==> src/rtl/minority_voter_seq.sv <==
// Bit-serial minority/majority voter: accepts a WIDTH-bit vector, counts its ones
// one bit per clock, then presents a registered vote, tie flag and ones count.
module minority_voter_seq #(
    parameter int unsigned WIDTH   = 4,
    parameter bit          TIE_VAL = 1'b0,
    localparam int unsigned CNT_W  = $clog2(WIDTH + 1)
) (
    input  logic             CLK,
    input  logic             RST,
    input  logic [WIDTH-1:0] IN,
    input  logic             MODE,
    input  logic             IN_VALID,
    output logic             IN_READY,
    output logic             OUT,
    output logic             TIE,
    output logic [CNT_W-1:0] ONES,
    output logic             OUT_VALID,
    input  logic             OUT_READY
);

    typedef enum logic [1:0] {IDLE, COUNT, DONE} state_t;

    // One extra bit so 2*ones never overflows when compared with WIDTH.
    localparam int unsigned      CMP_W    = CNT_W + 1;
    localparam logic [CNT_W-1:0] LAST_IDX = CNT_W'(WIDTH - 1);
    localparam logic [CMP_W-1:0] WIDTH_C  = CMP_W'(WIDTH);

    state_t           state;
    logic [WIDTH-1:0] shreg;
    logic             mode_q;
    logic [CNT_W-1:0] count;
    logic [CNT_W-1:0] idx;
    logic             accept;
    logic [CNT_W-1:0] ones_next;
    logic [CMP_W-1:0] twice;
    logic             tie_next;
    logic             vote_next;

    assign IN_READY  = (state == IDLE) && !RST;
    assign OUT_VALID = (state == DONE);
    assign accept    = IN_VALID && IN_READY;

    // Vote for the count as it will stand after the current step.
    always_comb begin
        // NOTE: every output of this block gets a default first, so no path can infer a latch.
        vote_next = 1'b0;
        ones_next = count + CNT_W'(shreg[0]);
        twice     = {ones_next, 1'b0};
        tie_next  = (twice == WIDTH_C);
        if (tie_next)
            vote_next = TIE_VAL;
        else if (mode_q)
            vote_next = (twice > WIDTH_C);
        else
            vote_next = (twice < WIDTH_C);
    end

    // NOTE: shreg and mode_q carry no reset; they are always reloaded on acceptance before use.
    always_ff @(posedge CLK) begin
        if (accept) begin
            shreg  <= IN;
            mode_q <= MODE;
        end else if (state == COUNT) begin
            shreg  <= shreg >> 1;
        end
    end

    // NOTE: sequential state uses non-blocking assignments so every register samples pre-edge values.
    always_ff @(posedge CLK) begin
        if (RST) begin
            state <= IDLE;
            OUT   <= 1'b0;
            TIE   <= 1'b0;
            ONES  <= '0;
            count <= '0;
            idx   <= '0;
        end else begin
            case (state)
                IDLE: begin
                    if (accept) begin
                        state <= COUNT;
                        count <= '0;
                        idx   <= '0;
                    end
                end
                COUNT: begin
                    count <= ones_next;
                    idx   <= idx + 1'b1;
                    if (idx == LAST_IDX) begin
                        state <= DONE;
                        OUT   <= vote_next;
                        TIE   <= tie_next;
                        ONES  <= ones_next;
                    end
                end
                DONE: begin
                    if (OUT_READY)
                        state <= IDLE;
                end
                default: state <= IDLE;
            endcase
        end
    end

endmodule

==> config.mk <==
export PLATFORM = asap7
export DESIGN_NAME = minority_voter_seq
export DESIGN_NICKNAME = d
export VERILOG_FILES = /design/src/rtl/minority_voter_seq.sv
export SDC_FILE = /design/constraint.sdc
export NUM_CORES = 1
export LEC_CHECK = 0
export ABC_AREA = 1
export BUFFER_PORTS_ARGS = -buffer_cell BUFx2_ASAP7_75t_R
export CAP_MARGIN = 0
export CELL_PAD_IN_SITES_DETAIL_PLACEMENT = 1
export CELL_PAD_IN_SITES_GLOBAL_PLACEMENT = 2
export CORE_MARGIN = 1
export CORE_UTILIZATION = 39
export CORNER = WC
export CTS_BUF_LIST = BUFx4_ASAP7_75t_R BUFx8_ASAP7_75t_R BUFx16f_ASAP7_75t_R
export CTS_CLUSTER_DIAMETER = 30
export DETAILED_ROUTE_END_ITERATION = 10
export GPL_ROUTABILITY_DRIVEN = 0
export PLACE_DENSITY_LB_ADDON = 0.08
export SKIP_LAST_GASP = 1
export SYNTH_ARGS = -nofsm -noshare
export SYNTH_HDL_FRONTEND = slang
export SYNTH_SLANG_ARGS = --single-unit
==> constraint.sdc <==
# times in ps, capacitances in fF
create_clock -name CLK -period 740 [get_ports CLK]
set_input_delay 148 -clock CLK [delete_from_list [all_inputs] [get_ports CLK]]
set_output_delay 148 -clock CLK [all_outputs]
set_load 0.5 [all_outputs]
### After elaboration in Yosys (flattened, before gate mapping)

Index checks and enable logic that the tools add are counted.

| cells by class | value |
|---|---|
| $add $sub $neg | 2 |
| multipliers | 0 |
| divide/modulo/power cells | 0 |
| $lt $le $gt $ge | 2 |
| eq/ne operators | 7 |
| shift-type cells | 0 |
| muxes and demuxes | 11 |
| bitwise operators | 0 |
| reductions and logical operators | 9 |

Operator list:

| cell | number |
|---|---|
| case mux 3 bit (2 select lines) | 2 |
| two-way mux 4 bit | 2 |
| == test 3 x 2 -> 1 bit (second input constant) | 2 |
| two-way mux 2 bit | 3 |
| case mux 2 bit (3 select lines) | 1 |
| greater-than comparator 4 x 3 -> 1 bit (second input constant) | 1 |
| < comparator 4 x 3 -> 1 bit (second input constant) | 1 |
| != test 2 x 1 -> 1 bit (second input constant) | 2 |
| AND reduction 2 bit | 2 |
| nonzero test 2 bit | 2 |
| adder 3 x 1 -> 3 bit | 1 |
| adder 3 x 1 -> 3 bit (second input constant) | 1 |
| two-way mux 3 bit | 1 |
| AND reduction 3 bit | 1 |
| == test 2 x 1 -> 1 bit (second input constant) | 1 |
| == test 2 bit (second input constant) | 1 |
| logical AND 1 bit | 2 |
| zero test 2 bit | 1 |
| two-way mux 1 bit | 2 |
| != test 2 bit (second input constant) | 1 |
| zero test 1 bit | 1 |

| storage, ports and cells | value |
|---|---|
| flip-flop bits (word level) | 18 |
| latch bits | 0 |
| RAM bits | 0 |
| memory bits (read-only) | 0 |
| memories kept | 0 |

### Logic depth before layout (Yosys ltp)

Gate-level depths: netlist (run 1).

| logic depth | value |
|---|---|
| word-level depth | 5 |
| depth in mapped cells | 7 |
| depth with buffers taken out | 6 |

### Least setup slack after synthesis (run 1)

OpenSTA, ideal clock, no wires.

| timing | value |
|---|---|
| path kind | in2out |
| from | input port RST |
| to | output port IN_READY |
| arrival | 247.7 ps |
| data required time | 592.0 ps |
| slack | 344.3 ps |
| cell stages on the path | 4 |
| buffers on the path | 2 |
| cells stage by stage | BUFx12f INVx6 AND3x1 BUFx3 |

| between the ends | value |
|---|---|
| longest elaborated chain between the ends | 2 |

Ends and longest elaborated chain:

| item | line | RTL |
|---|---|---|
| from (decl) | 9 | `input logic RST,` |
| zero test 1 bit | 39 | `assign IN_READY = (state == IDLE) && !RST;` |
| logical AND 1 bit | 39 |  |
| to (decl) | 13 | `output logic IN_READY,` |

Every way passes these cells.

### Final worst setup path (run 1)

Ends and elaborated chain as after synthesis.

==> results of run 1 <==
-- worst paths after layout --
| kind | startpoint | end | depth (start not counted) |
|---|---|---|---|
| worst max register to register | state[0] | TIE | 6 |
| worst max-delay path | RST | IN_READY | 4 |
| worst min register to register | ONES[1] | ONES[1] | 1 |
| worst min-delay path | ONES[1] | ONES[1] | 1 |
-- power groups by stage --
stage,clock network (mW),registers [mW],logic [mW]
finish,0.0125,0.0282,0.0120
detailed placement,0,0.0291,0.0121
floorplan,0,0.0288,0.0111
CTS,0.0131,0.0282,0.0122
global route,0.0137,0.0284,0.0128
global placement,0,0.0290,0.0120
-- kinds of logic (layout without fill, tap and decap cells) --
kind of cell,Yosys count,in the layout
AO/OA/AOI/OAI,34,34
AND/OR/NAND/NOR,35,35
XOR/XNOR,1,1
flip-flops,18,18
buffers and inverters,26,40
-- state kept, by name, summed over array words and instances (netlist names) --
signal / count
ONES: 3
state: 2
shreg: 4
mode_q: 1
idx: 3
OUT: 1
count: 3
TIE: 1
-- synth_stat cells (2+ instances only) --
library cell	count	area share
NAND2x1_ASAP7_75t_R	14	0.085
OAI21x1_ASAP7_75t_R	7	0.057
AOI211x1_ASAP7_75t_R	2	0.024
NOR2x2_ASAP7_75t_R	2	0.020
AND3x1_ASAP7_75t_R	2	0.012
AO21x1_ASAP7_75t_R	8	0.049
DFFHQNx1_ASAP7_75t_R	18	0.36
NOR2x1_ASAP7_75t_R	7	0.042
INVx1_ASAP7_75t_R	19	0.058
OA21x2_ASAP7_75t_R	5	0.035
AOI21x1_ASAP7_75t_R	9	0.073
AND2x2_ASAP7_75t_R	3	0.018
INVx2_ASAP7_75t_R	2	0.0081
AOI22x1_ASAP7_75t_R	2	0.020
NAND3x1_ASAP7_75t_R	3	0.033
-- layout make-up --
type / count / area [sq um]
flip-flops and latches: 18 / 5.25
inverters: 22 / 1.06
clock buffers: 3 / 0.306
fillers: 244 / 19.4
repair buffers: 15 / 1.09
multi-input cells: 70 / 7.54
well taps: 44 / 1.28
-- through the flow --
stage / cells / util / power (mW)
global placement: 169 / 0.452 / 0.0410
CTS: 172 / 0.460 / 0.0534
detailed placement: 169 / 0.452 / 0.0412
global route: 172 / 0.460 / 0.0548
finish: 172 / 0.460 / 0.0527
floorplan: 114 / - / 0.0399
-- per-layer routing --
metal / wire, um / share of wire / global-route usage
M7: 0 / 0 / 0
M3: 123 / 0.51 / 0.103
M6: 0 / 0 / 0
M2: 96 / 0.40 / 0.104
M4: 13 / 0.054 / 0.0239
M5: 8 / 0.033 / 0.0251
-- critical path, cell delays in order --
cell                delay, ps
BUFx2_ASAP7_75t_R          55
INVx6_ASAP7_75t_R          26
AND3x1_ASAP7_75t_R         48
BUFx2_ASAP7_75t_R          33
==> tab_implementation.tex, run 1 <==
\begin{tabular}{lr}
\hline
Metric & Value \\
\hline
\multicolumn{2}{l}{\textbf{Yosys}} \\
\quad Number of nets in the synthesized netlist & approximately 120 \\
\quad Async set or reset register ratio after synthesis & 0 \\
\quad Area fraction in compound gates after synthesis & 0.266 \\
\quad Mapped Avg Cell Area & $\sim$0.13 sq um \\
\quad Number of register bits inferred by synthesis & 18 \\
\quad Part of the Yosys area used for sequential elements & 0.364 \\
\quad Most common flop cell mapped by yosys & DFFHQNx1\_ASAP7\_75t\_R \\
\quad Dominant combinational cell family by area after synthesis & compound AO/OA/AOI/OAI gates \\
\quad Synthesized netlist cell count & roughly 110 \\
\quad Netlist area before placement & between 10 and 15 sq um \\
\quad Distinct cell type count of the synthesized netlist & 26 \\
\quad Synthesized-area fraction occupied by and/or/nand/nor cells & 0.246 \\
\quad Xor and xnor area share after synthesis & 0.0111 \\
\quad Post-synthesis adder-cell area fraction & 0 \\
\quad Synth Warn \# & 1 \\
\multicolumn{2}{l}{\textbf{Route}} \\
\quad Number of optimization iterations in the first detailed-route pass & 2 \\
\quad Via count normalized by instance count & approximately 5.3 \\
\quad Wire length per cell & approximately 1.4 um \\
\quad Drc violations & 0 \\
\quad Via Count & 919 \\
\quad Remaining antenna violation count & 0 \\
\quad DRC marker count from the first detailed-route iteration & 24 \\
\quad Final routed wirelength across all metal layers & 241 um \\
\multicolumn{2}{l}{\textbf{Final layout}} \\
\quad Layout-stage area growth over the synthesis result & 14.7\% \\
\quad Number of antenna repair diodes & 0 \\
\quad Most common cell after layout, fill and taps aside & INVx1\_ASAP7\_75t\_R \\
\quad Cell area after layout & roughly 17 sq um \\
\quad Fraction of layout cells with a size suffix above 1 & 0.266 \\
\quad Net total in the final layout & $\sim$140 \\
\quad Commonest non-fill, non-tap cells in the layout & 19 x INVx1\_ASAP7\_75t\_R, 18 x DFFHQNx1\_ASAP7\_75t\_R, 15 x BUFx2\_ASAP7\_75t\_R \\
\multicolumn{2}{l}{\textbf{GRT}} \\
\quad Vias in the first global route & between 900 and 1k \\
\quad Wire length of the first global-routing pass & $\sim$420 um \\
\quad Aggregate global-route resource usage & 0.0522 \\
\quad Total global routing overflow & 0 \\
\quad Pin count of the biggest net entering global routing & 10 \\
\multicolumn{2}{l}{\textbf{Setup path}} \\
\quad Category of the most critical setup path & in -> out \\
\quad Kind of end point of the critical path & primary output \\
\quad Kind of start point of the critical path & input pin \\
\quad Worst-path fanout max & 9 \\
\quad Arrival time at the worst endpoint & between 300 and 400 ps \\
\quad Worst-case register-to-register setup slack & roughly 400 ps \\
\quad Worst path required time & a little under 600 ps \\
\multicolumn{2}{l}{\textbf{CTS}} \\
\quad Cts-stage hold buffer count & 0 \\
\quad Clock Sinks & 18 \\
\quad Resize count post-CTS & 0 \\
\quad Clock tree from TritonCTS & done \\
\quad Clock slew seen by the registers of the worst setup and hold paths & roughly 30 ps \\
\quad Deepest clock path buffer count & 2 \\
\quad Total clock buffers created by CTS & 3 \\
\quad Post-CTS Setup Bufs & 0 \\
\quad Latest clock arrival within the worst-skew pair & approximately 73 ps \\
\quad CTS H-tree depth & 1 \\
\quad Clock root buffer & BUFx4\_ASAP7\_75t\_R \\
\multicolumn{2}{l}{\textbf{STA}} \\
\quad Number of failing setup endpoints in the final timing report & 0 \\
\quad Period utilization & 0.621 \\
\quad Final WS setup & between 200 and 300 ps \\
\quad Final worst hold slack & 78.3 ps \\
\quad Transition at the pin with the smallest max-transition slack & between 100 and 150 ps \\
\quad Worst-case headroom to the max-slew limit & 0.625 \\
\quad Period minus WS final & between 400 and 500 ps \\
\quad Worst setup skew after layout & 3.16 ps \\
\quad Setup TNS & 0 ps \\
\quad Final count of pins violating max slew & 0 \\
\quad Achievable Freq & around 2200 MHz \\
\quad Setup repair after global routing missed its margin & no \\
\quad Number of hold-slack violations in the final timing report & 0 \\
\multicolumn{2}{l}{\textbf{Power and ir drop}} \\
\quad Pwr dens & 3190 nW/um\^{}2 \\
\quad Share of power burned in combinational logic & 0.227 \\
\quad Leakage Power & about 190 nW \\
\quad Net switching power of the design & 0.0157 mW \\
\quad Largest voltage drop on the vdd net & 0.811 mV \\
\quad Sequential Power Share & 0.535 \\
\quad Part of the total power dissipated in the clock network & 0.238 \\
\quad Proportion of total power due to net switching & 0.298 \\
\quad P\_int & around 0.037 mW \\
\multicolumn{2}{l}{\textbf{Placed design}} \\
\quad Port Buf Inserts & 15 \\
\quad Worst slack, placed & $\sim$280 ps \\
\quad Total half-perimeter wirelength after legalization and detailed placement & between 150 and 200 um \\
\quad Cell area after placement & roughly 16 sq um \\
\multicolumn{2}{l}{\textbf{Run status}} \\
\quad Result of the run & finished clean \\
\multicolumn{2}{l}{\textbf{Die}} \\
\quad DIE AREA & between 60 and 70 sq um \\
\quad IO Pins & 16 \\
\quad FP Rows & 22 \\
\quad CORE AREA & 35.9 sq um \\
\quad Vert. Die Dim & approximately 8.1 um \\
\quad Initial standard-cell utilization of the core & 0.401 \\
\quad Width of the chip & 8.08 um \\
\multicolumn{2}{l}{\textbf{Worst hold path}} \\
\quad Path class of the lowest-slack min-delay path & reg -> reg \\
\multicolumn{2}{l}{\textbf{Flow run}} \\
\quad Max-capacitance violation count & 0 \\
\hline
\end{tabular}
No activity file was read; power rests on OpenSTA's default activity.
==> inputs of run 2 (changes only) <==
--- a/config.mk
+++ b/config.mk
@@ -11,7 +11,7 @@
 export CELL_PAD_IN_SITES_DETAIL_PLACEMENT = 1
 export CELL_PAD_IN_SITES_GLOBAL_PLACEMENT = 2
 export CORE_MARGIN = 1
-export CORE_UTILIZATION = 39
+export CORE_UTILIZATION = 33
 export CORNER = WC
 export CTS_BUF_LIST = BUFx4_ASAP7_75t_R BUFx8_ASAP7_75t_R BUFx16f_ASAP7_75t_R
 export CTS_CLUSTER_DIAMETER = 30
==> constraint.sdc (replaced) <==
# times in ps, capacitances in fF
create_clock -name CLK -period 410 [get_ports CLK]
set_input_delay 82 -clock CLK [delete_from_list [all_inputs] [get_ports CLK]]
set_output_delay 82 -clock CLK [all_outputs]
set_load 0.5 [all_outputs]
==> tab_implementation.tex, run 2 (synthesis results as in run 1) <==
\begin{tabular}{lr}
\hline
Metric & Value \\
\hline
\multicolumn{2}{l}{\textbf{Run status}} \\
\quad Result of the run & finished clean (unchanged) \\
\multicolumn{2}{l}{\textbf{Power and ir drop}} \\
\quad Largest voltage drop on the vdd net & 0.884 mV (was 0.811 mV) \\
\quad Share of power burned in combinational logic & 0.229 (was 0.227) \\
\quad Leakage Power & 187 nW (was 186 nW) \\
\quad Pwr dens & 5660 nW/um\^{}2 (was 3190 nW/um\^{}2) \\
\quad Total chip power & 0.0946 mW (was 0.0527 mW) \\
\quad Part of the total power dissipated in the clock network & 0.234 (was 0.238) \\
\quad Proportion of total power due to net switching & 0.295 (was 0.298) \\
\quad Sequential Power Share & 0.537 (was 0.535) \\
\quad Net switching power of the design & 0.0279 mW (was 0.0157 mW) \\
\quad P\_int & 0.0665 mW (was 0.0368 mW) \\
\multicolumn{2}{l}{\textbf{Die}} \\
\quad CORE AREA & 42.3 sq um (was 35.9 sq um) \\
\quad IO Pins & 16 (unchanged) \\
\quad Initial standard-cell utilization of the core & 0.341 (was 0.401) \\
\quad Vert. Die Dim & 8.61 um (was 8.08 um) \\
\quad FP Rows & 24 (was 22) \\
\quad Width of the chip & 8.61 um (was 8.08 um) \\
\quad DIE AREA & 74.1 sq um (was 65.3 sq um) \\
\multicolumn{2}{l}{\textbf{Setup path}} \\
\quad R2r startpoint & state[0] (unchanged) \\
\quad Worst path required time & 328 ps (was 592 ps) \\
\quad Category of the most critical setup path & reg -> out (was in -> out) \\
\quad Reg2Reg Capture Point & TIE (unchanged) \\
\quad Arrival time at the worst endpoint & 287 ps (was 312 ps) \\
\quad Kind of start point of the critical path & register (was input pin) \\
\quad R2R cell count & 6 (unchanged) \\
\quad Critical path origin & state[0] (was RST) \\
\quad Worst-path fanout max & 4 (was 9) \\
\quad Worst-case register-to-register setup slack & 66 ps (was 399 ps) \\
\quad Kind of end point of the critical path & primary output (unchanged) \\
\multicolumn{2}{l}{\textbf{Route}} \\
\quad Drc violations & 0 (unchanged) \\
\quad Number of optimization iterations in the first detailed-route pass & 2 (unchanged) \\
\quad Via count normalized by instance count & 5.13 (was 5.34) \\
\quad Final routed wirelength across all metal layers & 244 um (was 241 um) \\
\quad Wire length per cell & 1.38 um (was 1.40 um) \\
\quad DRC marker count from the first detailed-route iteration & 2 (was 24) \\
\quad Via Count & 908 (was 919) \\
\quad Remaining antenna violation count & 0 (unchanged) \\
\multicolumn{2}{l}{\textbf{STA}} \\
\quad Transition at the pin with the smallest max-transition slack & 115 ps (was 120 ps) \\
\quad Worst setup skew after layout & 3.48 ps (was 3.16 ps) \\
\quad Final count of pins violating max slew & 0 (unchanged) \\
\quad Period utilization & 0.899 \\
\quad Setup repair after global routing missed its margin & no (unchanged) \\
\quad Period minus WS final & 369 ps \\
\quad Number of hold-slack violations in the final timing report & 0 (unchanged) \\
\quad Worst-case headroom to the max-slew limit & 0.640 (was 0.625) \\
\quad Achievable Freq & approximately 2700 MHz \\
\quad Number of failing setup endpoints in the final timing report & 0 (unchanged) \\
\quad Setup TNS & 0 ps (unchanged) \\
\multicolumn{2}{l}{\textbf{Final layout}} \\
\quad Largest register FFs & 4 (unchanged) \\
\quad Fraction of layout cells with a size suffix above 1 & 0.271 (was 0.266) \\
\quad Register name with the most flops & shreg (unchanged) \\
\quad Layout-stage area growth over the synthesis result & 16.0\% (was 14.7\%) \\
\quad Cell area after layout & 16.7 sq um (was 16.5 sq um) \\
\quad Commonest non-fill, non-tap cells in the layout & 19 x INVx1\_ASAP7\_75t\_R, 18 x DFFHQNx1\_ASAP7\_75t\_R, 16 x BUFx2\_ASAP7\_75t\_R (was 19 x INVx1\_ASAP7\_75t\_R, 18 x DFFHQNx1\_ASAP7\_75t\_R, 15 x BUFx2\_ASAP7\_75t\_R) \\
\quad Filler cells & 268 (was 244) \\
\quad Net total in the final layout & 140 (was 139) \\
\quad Number of antenna repair diodes & 0 (unchanged) \\
\quad Most common cell after layout, fill and taps aside & INVx1\_ASAP7\_75t\_R (unchanged) \\
\multicolumn{2}{l}{\textbf{Worst hold path}} \\
\quad Worst hold stages & 3 (was 1) \\
\quad Critical hold path startpoint & IN[0] (was ONES[1]) \\
\quad Path class of the lowest-slack min-delay path & in -> reg (was reg -> reg) \\
\quad Hold worst-path end & shreg[0] (was ONES[1]) \\
\multicolumn{2}{l}{\textbf{Placed design}} \\
\quad Cell area after placement & 16.4 sq um (was 16.2 sq um) \\
\quad Total half-perimeter wirelength after legalization and detailed placement & 198 um (was 193 um) \\
\quad Port Buf Inserts & 15 (unchanged) \\
\multicolumn{2}{l}{\textbf{GRT}} \\
\quad Wire length of the first global-routing pass & 435 um (was 422 um) \\
\quad Aggregate global-route resource usage & 0.0459 (was 0.0522) \\
\quad Total global routing overflow & 0 (unchanged) \\
\quad Pin count of the biggest net entering global routing & 10 (unchanged) \\
\quad Vias in the first global route & 977 (was 980) \\
\multicolumn{2}{l}{\textbf{CTS}} \\
\quad Clock tree from TritonCTS & done (unchanged) \\
\quad Resize count post-CTS & 0 (unchanged) \\
\quad Total clock buffers created by CTS & 3 (unchanged) \\
\quad Clock Sinks & 18 (unchanged) \\
\quad Post-CTS Setup Bufs & 0 (unchanged) \\
\quad Clock root buffer & BUFx4\_ASAP7\_75t\_R (unchanged) \\
\quad CTS H-tree depth & 1 (unchanged) \\
\quad Cts-stage hold buffer count & 0 (unchanged) \\
\quad Clock slew seen by the registers of the worst setup and hold paths & 30 ps (about the same) \\
\quad Deepest clock path buffer count & 2 (unchanged) \\
\quad Latest clock arrival within the worst-skew pair & 72 ps (was 73 ps) \\
\multicolumn{2}{l}{\textbf{Flow run}} \\
\quad Max-capacitance violation count & 0 (unchanged) \\
\hline
\end{tabular}
## run 2: changes by cell type in the layout (fill, tap and decap cells not counted), sizes merged
cell and delta:
BUF +1
## run 2: worst max path at each step
stage	depth (start not counted)	to	slack (ps)
3_3_place_gp	6	OUT	61
3_5_place_dp	6	OUT	58
2_1_floorplan	6	OUT	91
4_1_cts	3	OUT_VALID	39
6_report	3	OUT_VALID	41
5_1_grt	3	OUT_VALID	26
## run 2: metal layers
metal,up-vias,GRT usage,routed length (um)
M5,0,0.0161,7
M6,0,0,0
M7,-,0,0
M3,23,0.0945,119
M4,12,0.0176,12
M1,394,-,-
M2,479,0.0942,105
## run 2: power groups by stage
stage	logic [mW]	registers, mW	clock network [mW]
after CTS	0.0221	0.0509	0.0231
after global routing	0.0232	0.0512	0.0239
final	0.0217	0.0508	0.0221
after detailed placement	0.0220	0.0524	0
after floorplan	0.0199	0.0520	0
after global placement	0.0219	0.0525	0
## run 2: through the flow
step                hold slack [ps]  worst slack (ps)  instances   util
CTS                            38.3              38.7        177  0.395
global placement               78.0              61.0        174  0.388
finish                         39.9              41.3        177  0.395
floorplan                      75.5              91.1        114      -
global route                   37.6              25.9        177  0.395
detailed placement             78.6              57.6        174  0.388
## run 2: layout make-up
cell class                      instances  area [sq um]  share of cell area
Multi-Input combinational cell         70          7.54               0.451
Sequential cell                        18          5.25               0.314
Tap cell                               48          1.40              0.0837
Timing Repair Buffer                   16          1.17              0.0697
Inverter                               22          1.06              0.0636
Clock buffer                            3         0.306              0.0183
## run 2: worst max-delay path: stages (launching register included)
cell and delay [ps]:
DFFHQNx1_ASAP7_75t_R 105, INVx1_ASAP7_75t_R 46, NOR2x1_ASAP7_75t_R 28, BUFx2_ASAP7_75t_R 36
==> inputs of run 3 (changes only) <==
--- a/config.mk
+++ b/config.mk
@@ -18,6 +18,7 @@
 export DETAILED_ROUTE_END_ITERATION = 10
 export GPL_ROUTABILITY_DRIVEN = 0
 export PLACE_DENSITY_LB_ADDON = 0.08
+export REMOVE_ABC_BUFFERS = 1
 export SKIP_LAST_GASP = 1
 export SYNTH_ARGS = -nofsm -noshare
 export SYNTH_HDL_FRONTEND = slang
==> tab_implementation.tex, run 3 (synthesis results as in run 1) <==
\begin{tabular}{lr}
\hline
Metric & Value \\
\hline
\multicolumn{2}{l}{\textbf{Power and ir drop}} \\
\quad P\_int & 0.0730 mW (was 0.0665 mW) \\
\quad Sequential Power Share & 0.496 (was 0.537) \\
\quad Pwr dens & 6040 nW/um\^{}2 (was 5660 nW/um\^{}2) \\
\quad Largest voltage drop on the vdd net & 0.998 mV (was 0.884 mV) \\
\quad Leakage Power & 192 nW (was 187 nW) \\
\quad Proportion of total power due to net switching & 0.287 (was 0.295) \\
\quad Share of power burned in combinational logic & 0.214 (was 0.229) \\
\quad Total chip power & 0.103 mW (was 0.0946 mW) \\
\quad Net switching power of the design & 0.0294 mW (was 0.0279 mW) \\
\quad Part of the total power dissipated in the clock network & 0.290 (was 0.234) \\
\multicolumn{2}{l}{\textbf{Die}} \\
\quad IO Pins & 16 (unchanged) \\
\quad Initial standard-cell utilization of the core & 0.341 (unchanged) \\
\quad Vert. Die Dim & 8.61 um (unchanged) \\
\quad CORE AREA & 42.3 sq um (unchanged) \\
\quad FP Rows & 24 (unchanged) \\
\quad DIE AREA & 74.1 sq um (unchanged) \\
\quad Width of the chip & 8.61 um (unchanged) \\
\multicolumn{2}{l}{\textbf{GRT}} \\
\quad Aggregate global-route resource usage & 0.0452 (was 0.0459) \\
\quad Wire length of the first global-routing pass & 424 um (was 435 um) \\
\quad Pin count of the biggest net entering global routing & 11 (was 10) \\
\quad Total global routing overflow & 0 (unchanged) \\
\quad Vias in the first global route & 985 (was 977) \\
\multicolumn{2}{l}{\textbf{Setup path}} \\
\quad CP max stage delay & 105 ps (about the same) \\
\quad Worst path required time & 328 ps (about the same) \\
\quad Worst-path cell with the longest stage delay & DFFHQNx1\_ASAP7\_75t\_R (unchanged) \\
\quad R2R cell count & 6 (unchanged) \\
\quad Family with the most delay on the worst path & flip-flops (unchanged) \\
\quad Worst-path fanout max & 4 (unchanged) \\
\quad Kind of start point of the critical path & register (unchanged) \\
\quad Reg2Reg Capture Point & TIE (unchanged) \\
\quad Category of the most critical setup path & reg -> out (unchanged) \\
\quad Arrival time at the worst endpoint & 290 ps (was 287 ps) \\
\quad Worst-case register-to-register setup slack & 72 ps (was 66 ps) \\
\quad R2r startpoint & state[0] (unchanged) \\
\quad Critical path cell sequence & INVx1 -> NOR2x1 -> BUFx2 (unchanged) \\
\quad Kind of end point of the critical path & primary output (unchanged) \\
\quad WP buf/inv & 2 (unchanged) \\
\multicolumn{2}{l}{\textbf{Route}} \\
\quad Remaining antenna violation count & 0 (unchanged) \\
\quad DRC marker count from the first detailed-route iteration & 9 (was 2) \\
\quad Drc violations & 0 (unchanged) \\
\quad Via Count & 929 (was 908) \\
\quad Final routed wirelength across all metal layers & 247 um (was 244 um) \\
\quad Wire length per cell & 1.38 um (about the same) \\
\quad Number of optimization iterations in the first detailed-route pass & 2 (unchanged) \\
\quad Via count normalized by instance count & 5.19 (was 5.13) \\
\multicolumn{2}{l}{\textbf{STA}} \\
\quad Worst setup skew after layout & 3.25 ps (was 3.48 ps) \\
\quad Worst-case headroom to the max-slew limit & 0.716 (was 0.640) \\
\quad Transition at the pin with the smallest max-transition slack & 90.9 ps (was 115 ps) \\
\quad Final worst hold slack & 36.9 ps (was 39.9 ps) \\
\quad Period utilization & 0.907 (was 0.899) \\
\quad Achievable Freq & 2690 MHz (was 2710 MHz) \\
\quad Period minus WS final & 372 ps (was 369 ps) \\
\quad Setup TNS & 0 ps (unchanged) \\
\quad Number of failing setup endpoints in the final timing report & 0 (unchanged) \\
\quad Final count of pins violating max slew & 0 (unchanged) \\
\quad Number of hold-slack violations in the final timing report & 0 (unchanged) \\
\quad Setup repair after global routing missed its margin & no (unchanged) \\
\multicolumn{2}{l}{\textbf{Final layout}} \\
\quad Most common cell after layout, fill and taps aside & INVx1\_ASAP7\_75t\_R (unchanged) \\
\quad Net total in the final layout & 141 (was 140) \\
\quad Register name with the most flops & shreg (unchanged) \\
\quad Commonest non-fill, non-tap cells in the layout & 19 x INVx1\_ASAP7\_75t\_R, 18 x DFFHQNx1\_ASAP7\_75t\_R, 17 x BUFx2\_ASAP7\_75t\_R (was 19 x INVx1\_ASAP7\_75t\_R, 18 x DFFHQNx1\_ASAP7\_75t\_R, 16 x BUFx2\_ASAP7\_75t\_R) \\
\quad Layout-stage area growth over the synthesis result & 17.7\% (was 16.0\%) \\
\quad Number of antenna repair diodes & 0 (unchanged) \\
\quad Fraction of layout cells with a size suffix above 1 & 0.282 (was 0.271) \\
\quad Cell area after layout & 17.0 sq um (was 16.7 sq um) \\
\quad Largest register FFs & 4 (unchanged) \\
\multicolumn{2}{l}{\textbf{Worst hold path}} \\
\quad Worst hold stages & 3 (unchanged) \\
\quad Path class of the lowest-slack min-delay path & in -> reg (unchanged) \\
\quad Critical hold path startpoint & IN[2] (was IN[0]) \\
\quad Hold worst-path end & shreg[2] (was shreg[0]) \\
\multicolumn{2}{l}{\textbf{CTS}} \\
\quad Clock Sinks & 18 (unchanged) \\
\quad Total clock buffers created by CTS & 3 (unchanged) \\
\quad Post-CTS Setup Bufs & 0 (unchanged) \\
\quad Clock tree from TritonCTS & done (unchanged) \\
\quad Clock root buffer & BUFx4\_ASAP7\_75t\_R (unchanged) \\
\quad Cts-stage hold buffer count & 0 (unchanged) \\
\quad Clock slew seen by the registers of the worst setup and hold paths & 32 ps (was 30 ps) \\
\quad Deepest clock path buffer count & 2 (unchanged) \\
\quad CTS H-tree depth & 1 (unchanged) \\
\quad Latest clock arrival within the worst-skew pair & 73 ps (was 72 ps) \\
\quad Resize count post-CTS & 0 (unchanged) \\
\multicolumn{2}{l}{\textbf{Placed design}} \\
\quad Total half-perimeter wirelength after legalization and detailed placement & 204 um (was 198 um) \\
\quad Cell area after placement & 16.5 sq um (was 16.4 sq um) \\
\quad Port Buf Inserts & 15 (unchanged) \\
\multicolumn{2}{l}{\textbf{Run status}} \\
\quad Result of the run & finished clean (unchanged) \\
\multicolumn{2}{l}{\textbf{Flow run}} \\
\quad Max-capacitance violation count & 0 (unchanged) \\
\hline
\end{tabular}
## run 3: cell count changes in the layout (fill, tap and decap cells not counted), sizes merged
| cell | change |
|---|---|
| BUF | +2 |
## run 3: worst reg2reg max path: stages (launching register included)
cell and delay [ps]:
DFFHQNx1_ASAP7_75t_R 104, INVx1_ASAP7_75t_R 41, NAND2x2_ASAP7_75t_R 39, NOR2x1_ASAP7_75t_R 56
INVx2_ASAP7_75t_R 39, NAND2x1_ASAP7_75t_R 22, AOI21x1_ASAP7_75t_R 18
## run 3: per-stage QoR
stage / instances / util / worst slack (ps)
global placement: 175 / 0.389 / 77.0
global route: 179 / 0.401 / 28.7
detailed placement: 175 / 0.389 / 68.2
CTS: 179 / 0.401 / 35.5
finish: 179 / 0.401 / 37.9
floorplan: 110 / - / 91.1
## run 3: area by class of cell
type	instances	area (sq um)
timing repair buffer	17	1.24
fill	278	25.4
inverter	22	1.06
multi-input combinational	70	7.54
sequential	18	5.25
tap	48	1.40
clock buffer	4	0.481
## run 3: how the worst max path moves through the flow
stage / from / depth (start not counted) / endpoint / slack (ps)
floorplan: state[0] / 6 / OUT / 91
global placement: state[0] / 6 / OUT / 77
detailed placement: state[0] / 6 / OUT / 68
CTS: state[0] / 3 / OUT_VALID / 35
global route: state[0] / 3 / OUT_VALID / 29
finish: state[0] / 3 / OUT_VALID / 38
## run 3: power groups by stage
stage	registers, mW	clock network (mW)	logic (mW)
after detailed placement	0.0525	0	0.0221
after global placement	0.0524	0	0.0221
final	0.0508	0.0298	0.0220
after CTS	0.0509	0.0303	0.0222
after global routing	0.0511	0.0313	0.0234
after floorplan	0.0520	0	0.0179
## run 3: routing by layer
| layer | vias to the layer above | wire (um) | GRT usage |
|---|---|---|---|
| M5 | 0 | 9 | 0.0178 |
| M6 | 0 | 0 | 0 |
| M7 | - | 0 | 0 |
| M1 | 397 | - | - |
| M2 | 491 | 106 | 0.0902 |
| M4 | 11 | 13 | 0.0170 |
| M3 | 30 | 118 | 0.0937 |
